## config.mk

```make
export PLATFORM = asap7
export DESIGN_NAME = fetch_execute_sequencer
export DESIGN_NICKNAME = d
export VERILOG_FILES = /design/src/rtl/fetch_execute_sequencer.sv
export SDC_FILE = /design/constraint.sdc
export NUM_CORES = 1
export LEC_CHECK = 0
export ABC_CLOCK_PERIOD_IN_PS = 420
export BUFFER_PORTS_ARGS = -buffer_cell BUFx2_ASAP7_75t_R
export CAP_MARGIN = 20
export CORE_ASPECT_RATIO = 1.4
export CORE_UTILIZATION = 39
export CORNER = TC
export DETAILED_ROUTE_END_ITERATION = 10
export GPL_ROUTABILITY_DRIVEN = 0
export HOLD_SLACK_MARGIN = 8.0
export PLACE_DENSITY = 0.86
export SLEW_MARGIN = 20
export SYNTH_ARGS = -nofsm -noshare
export SYNTH_HDL_FRONTEND = slang
export SYNTH_SLANG_ARGS = --single-unit
export TNS_END_PERCENT = 10
```

## constraint.sdc

```tcl
# times in ps, capacitances in fF
create_clock -name Clock -period 420 [get_ports Clock]
set_input_delay 42 -clock Clock [delete_from_list [all_inputs] [get_ports Clock]]
set_output_delay 42 -clock Clock [all_outputs]
set_load 1 [all_outputs]
```

## src/rtl/fetch_execute_sequencer.sv

```systemverilog
// Fetch/decode/execute control sequencer: INIT -> T0 -> T1 -> T2 [-> T3] -> T0, with HALT.
// Optional retired-instruction counter enabled by defining SEQ_INSTR_COUNT_EN.
module fetch_execute_sequencer (
  input  logic        Clock,
  input  logic        Reset,
  input  logic [15:0] IROut,
  input  logic [3:0]  Flags,
  output logic [2:0]  RF_OutASel,
  output logic [2:0]  RF_OutBSel,
  output logic [2:0]  RF_FunSel,
  output logic [3:0]  RF_RegSel,
  output logic [3:0]  RF_ScrSel,
  output logic [4:0]  ALU_FunSel,
  output logic        ALU_WF,
  output logic [1:0]  ARF_OutCSel,
  output logic [1:0]  ARF_OutDSel,
  output logic [1:0]  ARF_FunSel,
  output logic [2:0]  ARF_RegSel,
  output logic        IR_LH,
  output logic        IR_Write,
  output logic        Mem_CS,
  output logic        Mem_WR,
  output logic [1:0]  MuxASel,
  output logic [1:0]  MuxBSel,
  output logic [1:0]  MuxCSel,
  output logic        MuxDSel,
  output logic        DR_E,
  output logic [1:0]  DR_FunSel,
  output logic        Halted,
  output logic [15:0] InstrCount
);

  typedef enum logic [2:0] {INIT, T0, T1, T2, T3, HALT} state_t;

  state_t      r_state;
  state_t      w_next;
  logic [1:0]  w_class;
  logic [3:0]  w_op;
  logic        w_s;
  logic [1:0]  w_dst;
  logic [1:0]  w_src1;
  logic [1:0]  w_src2;
  logic        w_taken;
  logic        w_unused;

  assign w_class  = IROut[15:14];
  assign w_op     = IROut[13:10];
  assign w_s      = IROut[9];
  assign w_dst    = IROut[7:6];
  assign w_src1   = IROut[4:3];
  assign w_src2   = IROut[1:0];
  assign w_unused = ^{Flags[1:0], IROut[8], IROut[5], IROut[2]};

  always_comb begin
    case (w_op)
      4'b0000: w_taken = 1'b1;
      4'b0001: w_taken = Flags[3];
      4'b0010: w_taken = ~Flags[3];
      4'b0011: w_taken = Flags[2];
      default: w_taken = 1'b0;
    endcase
  end

  always_ff @(posedge Clock) begin
    if (!Reset) r_state <= INIT;
    else        r_state <= w_next;
  end

  always_comb begin
    w_next = r_state;
    case (r_state)
      INIT: w_next = T0;
      T0:   w_next = T1;
      T1:   w_next = T2;
      T2: begin
        case (w_class)
          2'b00:   w_next = (w_op == 4'b1111) ? HALT : T0;
          2'b01:   w_next = T0;
          2'b10:   w_next = IROut[13] ? T0 : T3;
          default: w_next = HALT;
        endcase
      end
      T3:      w_next = T0;
      HALT:    w_next = HALT;
      default: w_next = INIT;
    endcase
  end

  // Reset gates every output to idle in the same cycle, so the reset edge never writes.
  always_comb begin
    RF_OutASel  = '0;
    RF_OutBSel  = '0;
    RF_FunSel   = '0;
    RF_RegSel   = '0;
    RF_ScrSel   = '0;
    ALU_FunSel  = '0;
    ALU_WF      = 1'b0;
    ARF_OutCSel = '0;
    ARF_OutDSel = '0;
    ARF_FunSel  = '0;
    ARF_RegSel  = '0;
    IR_LH       = 1'b0;
    IR_Write    = 1'b0;
    Mem_CS      = 1'b1;
    Mem_WR      = 1'b0;
    MuxASel     = '0;
    MuxBSel     = '0;
    MuxCSel     = '0;
    MuxDSel     = 1'b0;
    DR_E        = 1'b0;
    DR_FunSel   = '0;
    Halted      = 1'b0;
    if (Reset) begin
      case (r_state)
        INIT: begin
          ARF_RegSel = 3'b111;
          ARF_FunSel = 2'b11;
          RF_RegSel  = 4'b1111;
          RF_ScrSel  = 4'b1111;
          RF_FunSel  = 3'b011;
        end
        T0, T1: begin
          ARF_OutDSel = 2'b00;
          Mem_CS      = 1'b0;
          IR_Write    = 1'b1;
          IR_LH       = (r_state == T1);
          ARF_RegSel  = 3'b100;
          ARF_FunSel  = 2'b01;
        end
        T2: begin
          case (w_class)
            2'b01: begin
              RF_OutASel = {1'b0, w_src1};
              RF_OutBSel = {1'b0, w_src2};
              ALU_FunSel = {1'b1, w_op};
              ALU_WF     = w_s;
              RF_FunSel  = 3'b010;
              RF_RegSel  = 4'b1000 >> w_dst;
            end
            2'b00: begin
              if (w_taken) begin
                MuxBSel    = 2'b11;
                ARF_RegSel = 3'b100;
                ARF_FunSel = 2'b10;
              end
            end
            2'b10: begin
              ARF_OutDSel = 2'b01;
              Mem_CS      = 1'b0;
              if (IROut[13]) begin
                RF_OutASel = {1'b0, w_src1};
                ALU_FunSel = 5'b10000;
                Mem_WR     = 1'b1;
              end else begin
                DR_E      = 1'b1;
                DR_FunSel = 2'b01;
              end
            end
            default: ;
          endcase
        end
        T3: begin
          MuxASel   = 2'b10;
          RF_FunSel = 3'b010;
          RF_RegSel = 4'b1000 >> w_dst;
        end
        HALT:    Halted = 1'b1;
        default: ;
      endcase
    end
  end

`ifdef SEQ_INSTR_COUNT_EN
  logic [15:0] r_instr_count;
  logic        w_retire;

  assign w_retire = ((r_state == T2) && (w_next == T0)) || (r_state == T3);

  always_ff @(posedge Clock) begin
    if (!Reset)        r_instr_count <= '0;
    else if (w_retire) r_instr_count <= r_instr_count + 16'd1;
  end

  assign InstrCount = r_instr_count;
`else
  assign InstrCount = '0;
`endif

endmodule

```

# [Word-level counts from Yosys, hierarchy flattened]
# Index checks and enable logic that the tools add are counted.
[word_totals] mem_bits_ro=0 input_bits=22 out_inout_bits=63 mem_count=0 mem_bits_rw=0 latch_bits=0 regBits=3
[op_classes] bitwise=1 n_lt_le_gt_ge=0 n_mux=65 multipliers=0 n_addsub=0 n_eq_ne=11 div_mod_pow=0 n_reduce_logical=5 shifts=1
[ops] op="2-bit 2-to-1 mux" count=17
[ops] op="1-bit 2-to-1 mux" count=26
[ops] op="3-bit case mux with 3 select lines" count=2
[ops] op="4-bit 2-to-1 mux" count=4
[ops] op="3-bit 2-to-1 mux" count=5
[ops] op="5-bit 2-to-1 mux" count=3
[ops] op="3-bit case mux with 5 select lines" count=1
[ops] op="2-bit case mux with 3 select lines" count=2
[ops] op="4-bit case mux with 3 select lines" count=1
[ops] op="5-bit case mux with 2 select lines" count=1
[ops] op="4-bit by 2-bit equality test with 1-bit output (second input constant)" count=2
[ops] op="3-bit by 2-bit equality test with 1-bit output (second input constant)" count=2
[ops] op="3-bit equality test (second input constant)" count=2
[ops] op="4-bit by 1-bit equality test with 1-bit output (second input constant)" count=1
[ops] op="4-bit equality test (second input constant)" count=1
[ops] op="4-bit zero test" count=1
[ops] op="1-bit case mux with 4 select lines" count=1
[ops] op="2-bit case mux with 2 select lines" count=1
[ops] op="2-bit OR reduction" count=2
[ops] op="4-bit by 2-bit >> shifter with 4-bit output (first input constant)" count=1
[ops] op="3-bit by 1-bit equality test with 1-bit output (second input constant)" count=1
[ops] op="3-bit zero test" count=1
[ops] op="2-bit by 1-bit equality test with 1-bit output (second input constant)" count=1
[ops] op="2-bit equality test (second input constant)" count=1
[ops] op="3 further kinds" count=3

# [Logic depth before layout (Yosys ltp)]
# Gate-level depths: netlist of run 1.
[logic_depth] depth_word=6 mapped_depth=6

# [Worst setup path after synthesis of run 1]
# OpenSTA, ideal clock, no wires.
[synth_timing] path_kind="register -> output" from="register r_state[0]" to="output port RF_OutASel[0]" setup_slack_ps=166.1 t_arrival_ps=211.9 n_path_buf=1 required_ps=378.0 path_stages_with_launch=6 cell_sequence="DFFHQNx1 -> INVx1 -> AND4x2 -> AND3x1 -> BUFx6f -> OA21x2"
[synth_via] elab_chain_cells=3
[synth_rtl] item="start: declaration" line="35" text="state_t r_state;"
[synth_rtl] item="start signal: assignment" line="66" text="else r_state <= w_next;"
[synth_rtl] item="3-bit by 2-bit equality test with 1-bit output" line="114" text="case (r_state)"
[synth_rtl] item="2-bit 2-to-1 mux" line="114"
[synth_rtl] item="2-bit 2-to-1 mux" line="113" text="if (Reset) begin"
[synth_rtl] item="end: declaration" line="8" text="output logic [2:0] RF_OutASel,"
# Every way passes these cells.

# [Worst setup path in the final report of run 1]
# Ends and elaborated chain as after synthesis.

==> flow_metrics.tcl, run 1 <==
set metrics [dict create \
    status "complete, no violations" \
    firstDrtPassIters 2 \
    num_rows 21 \
    fillers 171 \
    final_area_um2 13.3 \
    slew-limit-headroom_pct 74.7 \
    largest_reg_flops 3 \
    worstSetupPathType "reg -> out" \
    yosysSeqAreaShare_pct 8.73 \
    cts_buffer_depth 2 \
    p_per_area_nw_per_um2 4110 \
    synth_seq_cells 3 \
    start_util_pct 41.9 \
    dieArea_um2 50.2 \
    syn2layout_area_growth_pct 32.9 \
    numCtsBuffers 3 \
    reg_top3 "r_state: 3 flops" \
    grt_pass1_wl_um 431 \
    min_path_cells 2 \
    holdBufCountCts 0 \
    cts.repair.resized 0 \
    synth_area_um2 10.0 \
    ys_types 23 \
    synth_warnings 1 \
    io_pins 85 \
    endpoint_kind "output port" \
    hold_path_class "in -> reg" \
    crit_required_ps 378 \
    synth_area_per_cell_um2 0.0886 \
    die_w_um 6.28 \
    hold_violations 0 \
    fin_skew_ps 1.12 \
    placed_area_um2 13.0 \
    clk_pin_slew_ps 10 \
    die_y_um 8.00 \
    grt_pass1_vias 1007 \
    fin_nets 177 \
    cap_viol_max_count 0 \
    wire_per_inst_um 1.40 \
    tightest_slew_ps 81.1 \
    hpwl_um 246 \
    tritoncts "done" \
    drc_errors 0 \
    cp_max_fo 11 \
    period_needed_ps 336 \
    cp.arrival_ps 294 \
    ir_drop_mv 1.97 \
    diodes 0 \
    overflow 0 \
    clock_latency_ps 34 \
    clockRootBuffer "BUFx2" \
    clock.fmax_mhz 2980 \
    fp.coreArea_um2 23.9 \
    syn_inst 113 \
    grt_max_degree 17 \
    final_common_cell "BUFx2" \
    rsz0062_at_grt "no" \
    numPortBuffers 52 \
    cts_sinks 3 \
    slew_violations 0 \
    grt_usage_pct 6.43 \
    via_per_inst 4.94 \
    p_leak_nw 11.7 \
    final_cell_mix "BUFx2 (56), TIELOx1 (27), AND3x1 (13)" \
    via_count 969 \
    min_period_over_period_pct 80.0 \
    finalSetupTns_ps 0 \
    totalWireLength_um 274 \
    setup_viol 0 \
    drtIter0Drc 23 \
    ant_nets 0 \
    r2r_cells 3 \
    cts_post_setup_buffers_inserted 0 \
    drive_above_1_share_pct 50.6 \
    cp-start-kind "flop" \
    regMostFlops "r_state" \
    ctsHtreeMaxLevel 1 \
]
## routing by layer
metal	global-route usage [%]	vias to the layer above	wire, um
M3	12.5	91	122
M4	5.17	32	41
M5	3.74	0	20
M7	0	-	0
M1	-	391	-
M2	10.4	455	89
M6	0	0	0
## cell families after synthesis
| kind of cell | count (synthesis) | synth area share (%) |
|---|---|---|
| compound gates | 16 | 16.3 |
| simple gates | 40 | 36.4 |
| buf+inv | 52 | 36.5 |
| flops | 3 | 8.73 |
| other cells | 1 | 0.437 |
| xor+xnor | 1 | 1.60 |
## worst max-delay path, cell delays in order, from the launching register on
cell and delay (ps):
DFFHQNx1 69, INVx1 32, AND4x2 49, AND3x1 54
OA21x2 35, BUFx2 19
## cell usage after synthesis, drive strengths merged
cell / instances / area (um2)
AND2: 11 / 0.962
AND3: 13 / 1.14
AND4: 5 / 0.525
AND5: 1 / 0.117
AO21: 8 / 0.700
AOI211: 1 / 0.175
BUF: 41 / 3.15
DFFHQN: 3 / 0.875
INV: 11 / 0.510
NAND2: 1 / 0.0875
NOR2: 3 / 0.262
OA21: 4 / 0.408
OA211: 2 / 0.233
OAI21: 1 / 0.117
OR2: 2 / 0.175
OR3: 2 / 0.175
OR4: 2 / 0.204
TIELO: 1 / 0.0437
XOR2: 1 / 0.160
## layout make-up
cell class              count  area (um2)  area share (%)
clock buffers               4       0.292            2.19
inverters                  11       0.510            3.83
multi-input cells          57        5.44            40.9
flip-flops and latches      3       0.875            6.57
well taps                  42        1.22            9.20
tie cells                  27        1.18            8.87
repair buffers             52        3.79            28.5
## report_power, final
group	leakage (nW)	switching, mW	internal [mW]	total (mW)
logic	10.7	0.0140	0.0149	0.0289
registers	0.675	0.00216	0.00984	0.0120
clock network	0.273	0.00442	0.00948	0.0139
total	11.7	0.0205	0.0342	0.0548
## metrics by stage
stage / hold slack [ps] / power, mW / setup WS (ps) / util [%] / std cells
after floorplan: 68.4 / 0.0364 / 166 / - / 139
after detailed placement: 83.0 / 0.0412 / 121 / 54.5 / 192
after global placement: 82.4 / 0.0403 / 126 / 54.5 / 192
after CTS: 46.6 / 0.0551 / 82.3 / 55.7 / 196
after global routing: 48.9 / 0.0574 / 73.4 / 55.7 / 196
final: 47.7 / 0.0548 / 83.9 / 55.7 / 196
## worst paths after layout
path,slack (ps),startpoint,end
setup / recovery,84,r_state[0],RF_OutASel[0]
hold / removal,48,Reset,r_state[1]
setup reg to reg,235,r_state[0],r_state[2]
hold reg to reg,84,r_state[2],r_state[1]
Power figures use the tool's default switching activity.
==> run 2: changes to the inputs <==
--- a/config.mk
+++ b/config.mk
@@ -5,16 +5,17 @@
 export SDC_FILE = /design/constraint.sdc
 export NUM_CORES = 1
 export LEC_CHECK = 0
-export ABC_CLOCK_PERIOD_IN_PS = 420
+export ABC_AREA = 1
+export ABC_CLOCK_PERIOD_IN_PS = 340
 export BUFFER_PORTS_ARGS = -buffer_cell BUFx2_ASAP7_75t_R
 export CAP_MARGIN = 20
 export CORE_ASPECT_RATIO = 1.4
-export CORE_UTILIZATION = 39
+export CORE_UTILIZATION = 38
 export CORNER = TC
 export DETAILED_ROUTE_END_ITERATION = 10
 export GPL_ROUTABILITY_DRIVEN = 0
 export HOLD_SLACK_MARGIN = 8.0
-export PLACE_DENSITY = 0.86
+export PLACE_DENSITY = 0.81
 export SLEW_MARGIN = 20
 export SYNTH_ARGS = -nofsm -noshare
 export SYNTH_HDL_FRONTEND = slang
==> constraint.sdc (replaced) <==
# times in ps, capacitances in fF
create_clock -name Clock -period 340 [get_ports Clock]
set_input_delay 34 -clock Clock [delete_from_list [all_inputs] [get_ports Clock]]
set_output_delay 34 -clock Clock [all_outputs]
set_load 1 [all_outputs]
==> run 2 against run 1 <==
  * Critical path type unchanged
  * Total power rose by 20%
  * Count of clock-buffer cells in the layout is the same
  * Critical path depth unchanged
==> flow_metrics.tcl, run 2 <==
set metrics [dict create \
    status "complete, no violations" \
    die_y_um 8.38 \
    num_rows 23 \
    combPwrFrac_pct 53.3 \
    grt_pass1_wl_um 437 \
    clock_power_share_pct 26.3 \
    netlist.area_leader.share_pct 23.1 \
    swShare_pct 42.1 \
    via_count 966 \
    p_per_area_nw_per_um2 4440 \
    place_ws_ps 99.0 \
    grt_usage_pct 6.28 \
    yosys.area_share.xor_xnor_pct 0 \
    holdBufCountCts 0 \
    endpoint_kind "output port" \
    synth_area_per_cell_um2 0.0953 \
    synth_compound_area_share_pct 21.4 \
    total_power_mw 0.0659 \
    slew-limit-headroom_pct 78.0 \
    fp.coreArea_um2 27.8 \
    hold_violations 0 \
    synth_flop_cell "DFFHQNx1" \
    min_period_over_period_pct 82.7 \
    crit_slowest_cell "DFFHQNx1" \
    synthTopCellsByArea "BUFx2 (23%), NOR2x2 (9.2%), OAI21x1 (8.4%), DFFHQNx1 (7.9%), AND2x2 (6.3%)" \
    rsz0062_at_grt "no" \
    p_leak_nw 12.5 \
    ant_nets 0 \
    synth_seq_cells 3 \
    yosys.area_share.simple_pct 38.1 \
    die_w_um 6.56 \
    grt_max_degree 11 \
    net-switching-power_mw 0.0278 \
    setup_viol 0 \
    crit_required_ps 306 \
    cp-start-kind "flop" \
    pwr-share-seq_pct 20.3 \
    hpwl_um 251 \
    finalSetupTns_ps 0 \
    io_pins 85 \
    drtIter0Drc 13 \
    final_common_cell "BUFx2" \
    fin_ws_ps 58.8 \
    clock.fmax_mhz 3560 \
    slew_violations 0 \
    dieArea_um2 54.9 \
    grt_pass1_vias 1044 \
    worstPathCellList "NAND2x2 -> INVx4 -> AND3x1 -> OA21x2 -> BUFx2" \
    async_reset_ff_share_pct 0 \
    overflow 0 \
    syn_inst 116 \
    cp_max_fo 10 \
    largest_reg_flops 3 \
    synth_common_cells "BUFx2 (35), INVx1 (10), AND2x2 (8), OAI21x1 (8), NOR2x2 (7)" \
    worstSetupPathType "reg -> out" \
    numCtsBuffers 3 \
    fin_nets 184 \
    drive_above_1_share_pct 52.2 \
    synth_top_area_cell "BUFx2" \
    totalWireLength_um 266 \
    cts_buffer_depth 2 \
    clockRootBuffer "BUFx2" \
    regMostFlops "r_state" \
    tightest_slew_ps 70.3 \
    synth_comb_area_leader "simple AND/OR/NAND/NOR gates" \
    synth.most_common_cell "BUFx2" \
    cts.repair.resized 0 \
    period_needed_ps 281 \
    wire_per_inst_um 1.29 \
    final_cell_mix "BUFx2 (56), TIELOx1 (27), INVx1 (10)" \
    ir_drop_mv 2.28 \
    start_util_pct 39.7 \
    hold_path_class "in -> reg" \
    clock_latency_ps 34 \
    yosys.area_share.adder_pct 0 \
    reg_top3 "r_state: 3 flops" \
    via_per_inst 4.67 \
    power.internal_mw 0.0381 \
    synth_warnings 1 \
    fin_skew_ps 1.12 \
    diodes 0 \
    yosysSeqAreaShare_pct 7.92 \
    ys_types 26 \
    cts_post_setup_buffers_inserted 0 \
    clk_pin_slew_ps 10 \
    numPortBuffers 52 \
    tritoncts "done" \
    syn2layout_area_growth_pct 34.2 \
    cap_viol_max_count 0 \
    firstDrtPassIters 2 \
    drc_errors 0 \
    ctsHtreeMaxLevel 1 \
    slowest_delay_ps 67 \
    synth_area_um2 11.1 \
    cp.arrival_ps 247 \
    cts_sinks 3 \
]
==> run 2: final timing paths <==
check,from,endpoint,slack [ps],depth (start not counted)
worst max-delay path,r_state[2],RF_OutASel[1],59,5
worst min-delay path,IROut[13],r_state[2],44,4
worst max register to register,r_state[1],r_state[1],170,3
worst min register to register,r_state[1],r_state[0],80,2
==> run 2: area by class of cell <==
class | count | area, um2
inverters | 15 | 0.773
tie cells | 27 | 1.18
repair buffers | 52 | 3.79
multi-input cells | 60 | 6.58
clock buffers | 4 | 0.292
flip-flops and latches | 3 | 0.875
fillers | 172 | 13.0
well taps | 46 | 1.34
==> run 2: cell families (layout without fill, tap and decap cells) <==
family,Yosys count,count (layout)
AND/OR/NAND/NOR,39,39
AO/OA/AOI/OAI,21,21
flip-flops,3,3
other,1,27
buffers and inverters,52,71
==> run 2: stage by stage <==
step                      instances  util, %  instance area, um2  hold slack (ps)
after floorplan                 142        -                12.2             51.6
after detailed placement        203     52.2                14.5             81.7
after global placement          203     52.2                14.5             80.2
final                           207     53.3                14.8             44.2
after CTS                       207     53.3                14.8             44.1
after global routing            207     53.3                14.8             46.6
==> run 2: power by group through the flow <==
stage / clock network, mW / registers (mW) / logic (mW)
2_1_floorplan: 0 / 0.0134 / 0.0287
3_3_place_gp: 0 / 0.0135 / 0.0347
3_5_place_dp: 0 / 0.0136 / 0.0353
4_1_cts: 0.0176 / 0.0134 / 0.0353
5_1_grt: 0.0182 / 0.0135 / 0.0374
6_report: 0.0173 / 0.0134 / 0.0351
==> run 2: per-layer routing <==
metal / global-route usage [%] / vias to the layer above / wire length (um)
M6: 0 / 0 / 0
M7: 0 / - / 0
M3: 12.4 / 95 / 119
M5: 4.38 / 0 / 28
M2: 10.5 / 441 / 78
M1: - / 393 / -
M4: 3.63 / 37 / 39
==> run 2: worst max-delay path, delay by kind of cell (launching register included) <==
family | cells | cell delay (ps)
simple gates | 2 | 74
buf+inv | 2 | 33
flops | 1 | 67
compound gates | 1 | 35
==> run 3: changes to the inputs <==
--- a/config.mk
+++ b/config.mk
@@ -6,16 +6,16 @@
 export NUM_CORES = 1
 export LEC_CHECK = 0
 export ABC_AREA = 1
-export ABC_CLOCK_PERIOD_IN_PS = 340
+export ABC_CLOCK_PERIOD_IN_PS = 255
 export BUFFER_PORTS_ARGS = -buffer_cell BUFx2_ASAP7_75t_R
 export CAP_MARGIN = 20
 export CORE_ASPECT_RATIO = 1.4
-export CORE_UTILIZATION = 38
+export CORE_UTILIZATION = 35
 export CORNER = TC
 export DETAILED_ROUTE_END_ITERATION = 10
 export GPL_ROUTABILITY_DRIVEN = 0
 export HOLD_SLACK_MARGIN = 8.0
-export PLACE_DENSITY = 0.81
+export PLACE_DENSITY = 0.79
 export SLEW_MARGIN = 20
 export SYNTH_ARGS = -nofsm -noshare
 export SYNTH_HDL_FRONTEND = slang
==> constraint.sdc (replaced) <==
# times in ps, capacitances in fF
create_clock -name Clock -period 255 [get_ports Clock]
set_input_delay 25.5 -clock Clock [delete_from_list [all_inputs] [get_ports Clock]]
set_output_delay 25.5 -clock Clock [all_outputs]
set_load 1 [all_outputs]
==> run 3 against run 2 <==
  * Via count is 1.2% higher
  * Sequential power rose by 33%
  * Die area grew 6.2%
  * Design area is 3.5% higher
  * Register-to-register slack got worse by 83 ps
  * Total power up 39%
  * Worst hold slack worse by 9.8 ps
  * Non-clock buffer count grew 4
  * First-iteration DRC count decreased by 15%
  * Combinational power grew 44%
  * Global-route usage fell by 0.81 points
  * Clock skew up 0.31 ps
  * Critical endpoint is now RF_OutASel[0]
==> flow_metrics.tcl, run 3 (synthesis results as in run 2) <==
set metrics [dict create \
    place_ws_ps 25.9 \
    clockRootBuffer "BUFx2" \
    grt_usage_pct 5.47 \
    fin_skew_ps 1.43 \
    overflow 0 \
    p_leak_nw 13.3 \
    cp_max_fo 10 \
    hold_slack_ps 34.4 \
    cts_buffer_depth 2 \
    fp.coreArea_um2 30.4 \
    cp.arrival_ps 225 \
    die_y_um 8.65 \
    period_needed_ps 251 \
    crit_family "flip-flops" \
    syn2layout_area_growth_pct 38.9 \
    slew_violations 0 \
    p_per_area_nw_per_um2 5950 \
    regMostFlops "r_state" \
    drc_errors 0 \
    cap_viol_max_count 0 \
    crit_required_ps 230 \
    ctsHtreeMaxLevel 1 \
    worstSetupPathType "reg -> out" \
    slew-limit-headroom_pct 82.8 \
    rsz0062_at_grt "yes" \
    clock_latency_ps 34 \
    crit_slowest_cell "DFFHQNx2" \
    status "complete, no violations" \
    via_per_inst 4.59 \
    crit_buf_inv 1 \
    holdBufCountCts 0 \
    worstPathCellList "NOR2x2 -> AND3x2 -> OA21x2 -> BUFx2" \
    reg_top3 "r_state: 3 flops" \
    cts_sinks 3 \
    m4_length_um 51 \
    tightest_slew_ps 55.0 \
    fin_nets 188 \
    final_cell_mix "BUFx2 (56), TIELOx1 (27), INVx1 (10)" \
    grt_max_degree 11 \
    numCtsBuffers 3 \
    totalWireLength_um 253 \
    die_w_um 6.75 \
    hpwl_um 232 \
    io_pins 85 \
    wire_per_inst_um 1.19 \
    fin_ws_ps 4.47 \
    fillers 181 \
    hold_violations 0 \
    clock.fmax_mhz 3990 \
    firstDrtPassIters 3 \
    diodes 0 \
    min_period_over_period_pct 98.2 \
    drt-m2-wl_um 71 \
    largest_reg_flops 3 \
    ir_drop_mv 2.31 \
    setup_viol 0 \
    final_common_cell "BUFx2" \
    wl_m3_um 107 \
    tritoncts "done" \
    drive_above_1_share_pct 55.2 \
    start_util_pct 36.3 \
    via_count 978 \
    ant_nets 0 \
    grt_pass1_vias 1037 \
    cp-start-kind "flop" \
    endpoint_kind "output port" \
    drtIter0Drc 11 \
    num_rows 24 \
    finalSetupTns_ps 0 \
    dieArea_um2 58.4 \
    slowest_delay_ps 72 \
    hold_path_class "in -> reg" \
    clk_pin_slew_ps 10 \
    grt_pass1_wl_um 402 \
    utilization_pct 50.4 \
    numPortBuffers 52 \
    total_power_mw 0.0913 \
]
==> run 3: cell types whose count changed in the layout (fill, tap and decap cells not counted), sizes merged <==
cell	delta
BUF	+4
==> run 3: worst paths after layout <==
| kind | startpoint | to | slack (ps) | cells after the start |
|---|---|---|---|---|
| min | IROut[13] | r_state[2] | 34 | 4 |
| max reg2reg | r_state[2] | r_state[0] | 87 | 4 |
| min reg2reg | r_state[1] | r_state[0] | 82 | 2 |
| max | r_state[0] | RF_OutASel[0] | 4 | 4 |
==> run 3: final cells by class <==
type | instances | area (um2) | area share (%)
repair buffers | 56 | 4.14 | 27.0
multi-input cells | 60 | 6.66 | 43.4
flip-flops and latches | 3 | 0.889 | 5.79
clock buffers | 4 | 0.292 | 1.90
well taps | 48 | 1.40 | 9.12
inverters | 15 | 0.787 | 5.13
tie cells | 27 | 1.18 | 7.69
==> run 3: metrics by stage <==
stage / cells / instance area [um2]
2_1_floorplan: 142 / 12.2
3_3_place_gp: 205 / 14.6
3_5_place_dp: 205 / 14.6
4_1_cts: 212 / 15.2
5_1_grt: 213 / 15.4
6_report: 213 / 15.4
==> run 3: report_power, final <==
part           internal [mW]  switching [mW]
Combinational         0.0223          0.0283
Sequential            0.0157         0.00208
Clock                 0.0156         0.00732
==> run 3: metal layers <==
layer	track usage, %	share of wire [%]	vias to the layer above
M7	0	0	-
M2	8.57	28	453
M3	9.95	42	87
M1	-	-	401
M4	4.75	20	37
M5	3.87	9.1	0
M6	0	0	0
==> run 3: worst reg2reg max path: stages (launching register included) <==
cell and delay (ps):
DFFHQNx1 63, BUFx3 27, INVx1 17, AO21x1 33, AOI21x1 16
==> run 3: timing repair <==
item	in CTS	in global routing
endpoints found under the setup margin	16	17
resized for setup	3	2
endpoints found under the hold margin	0	0
setup buffers	3	1
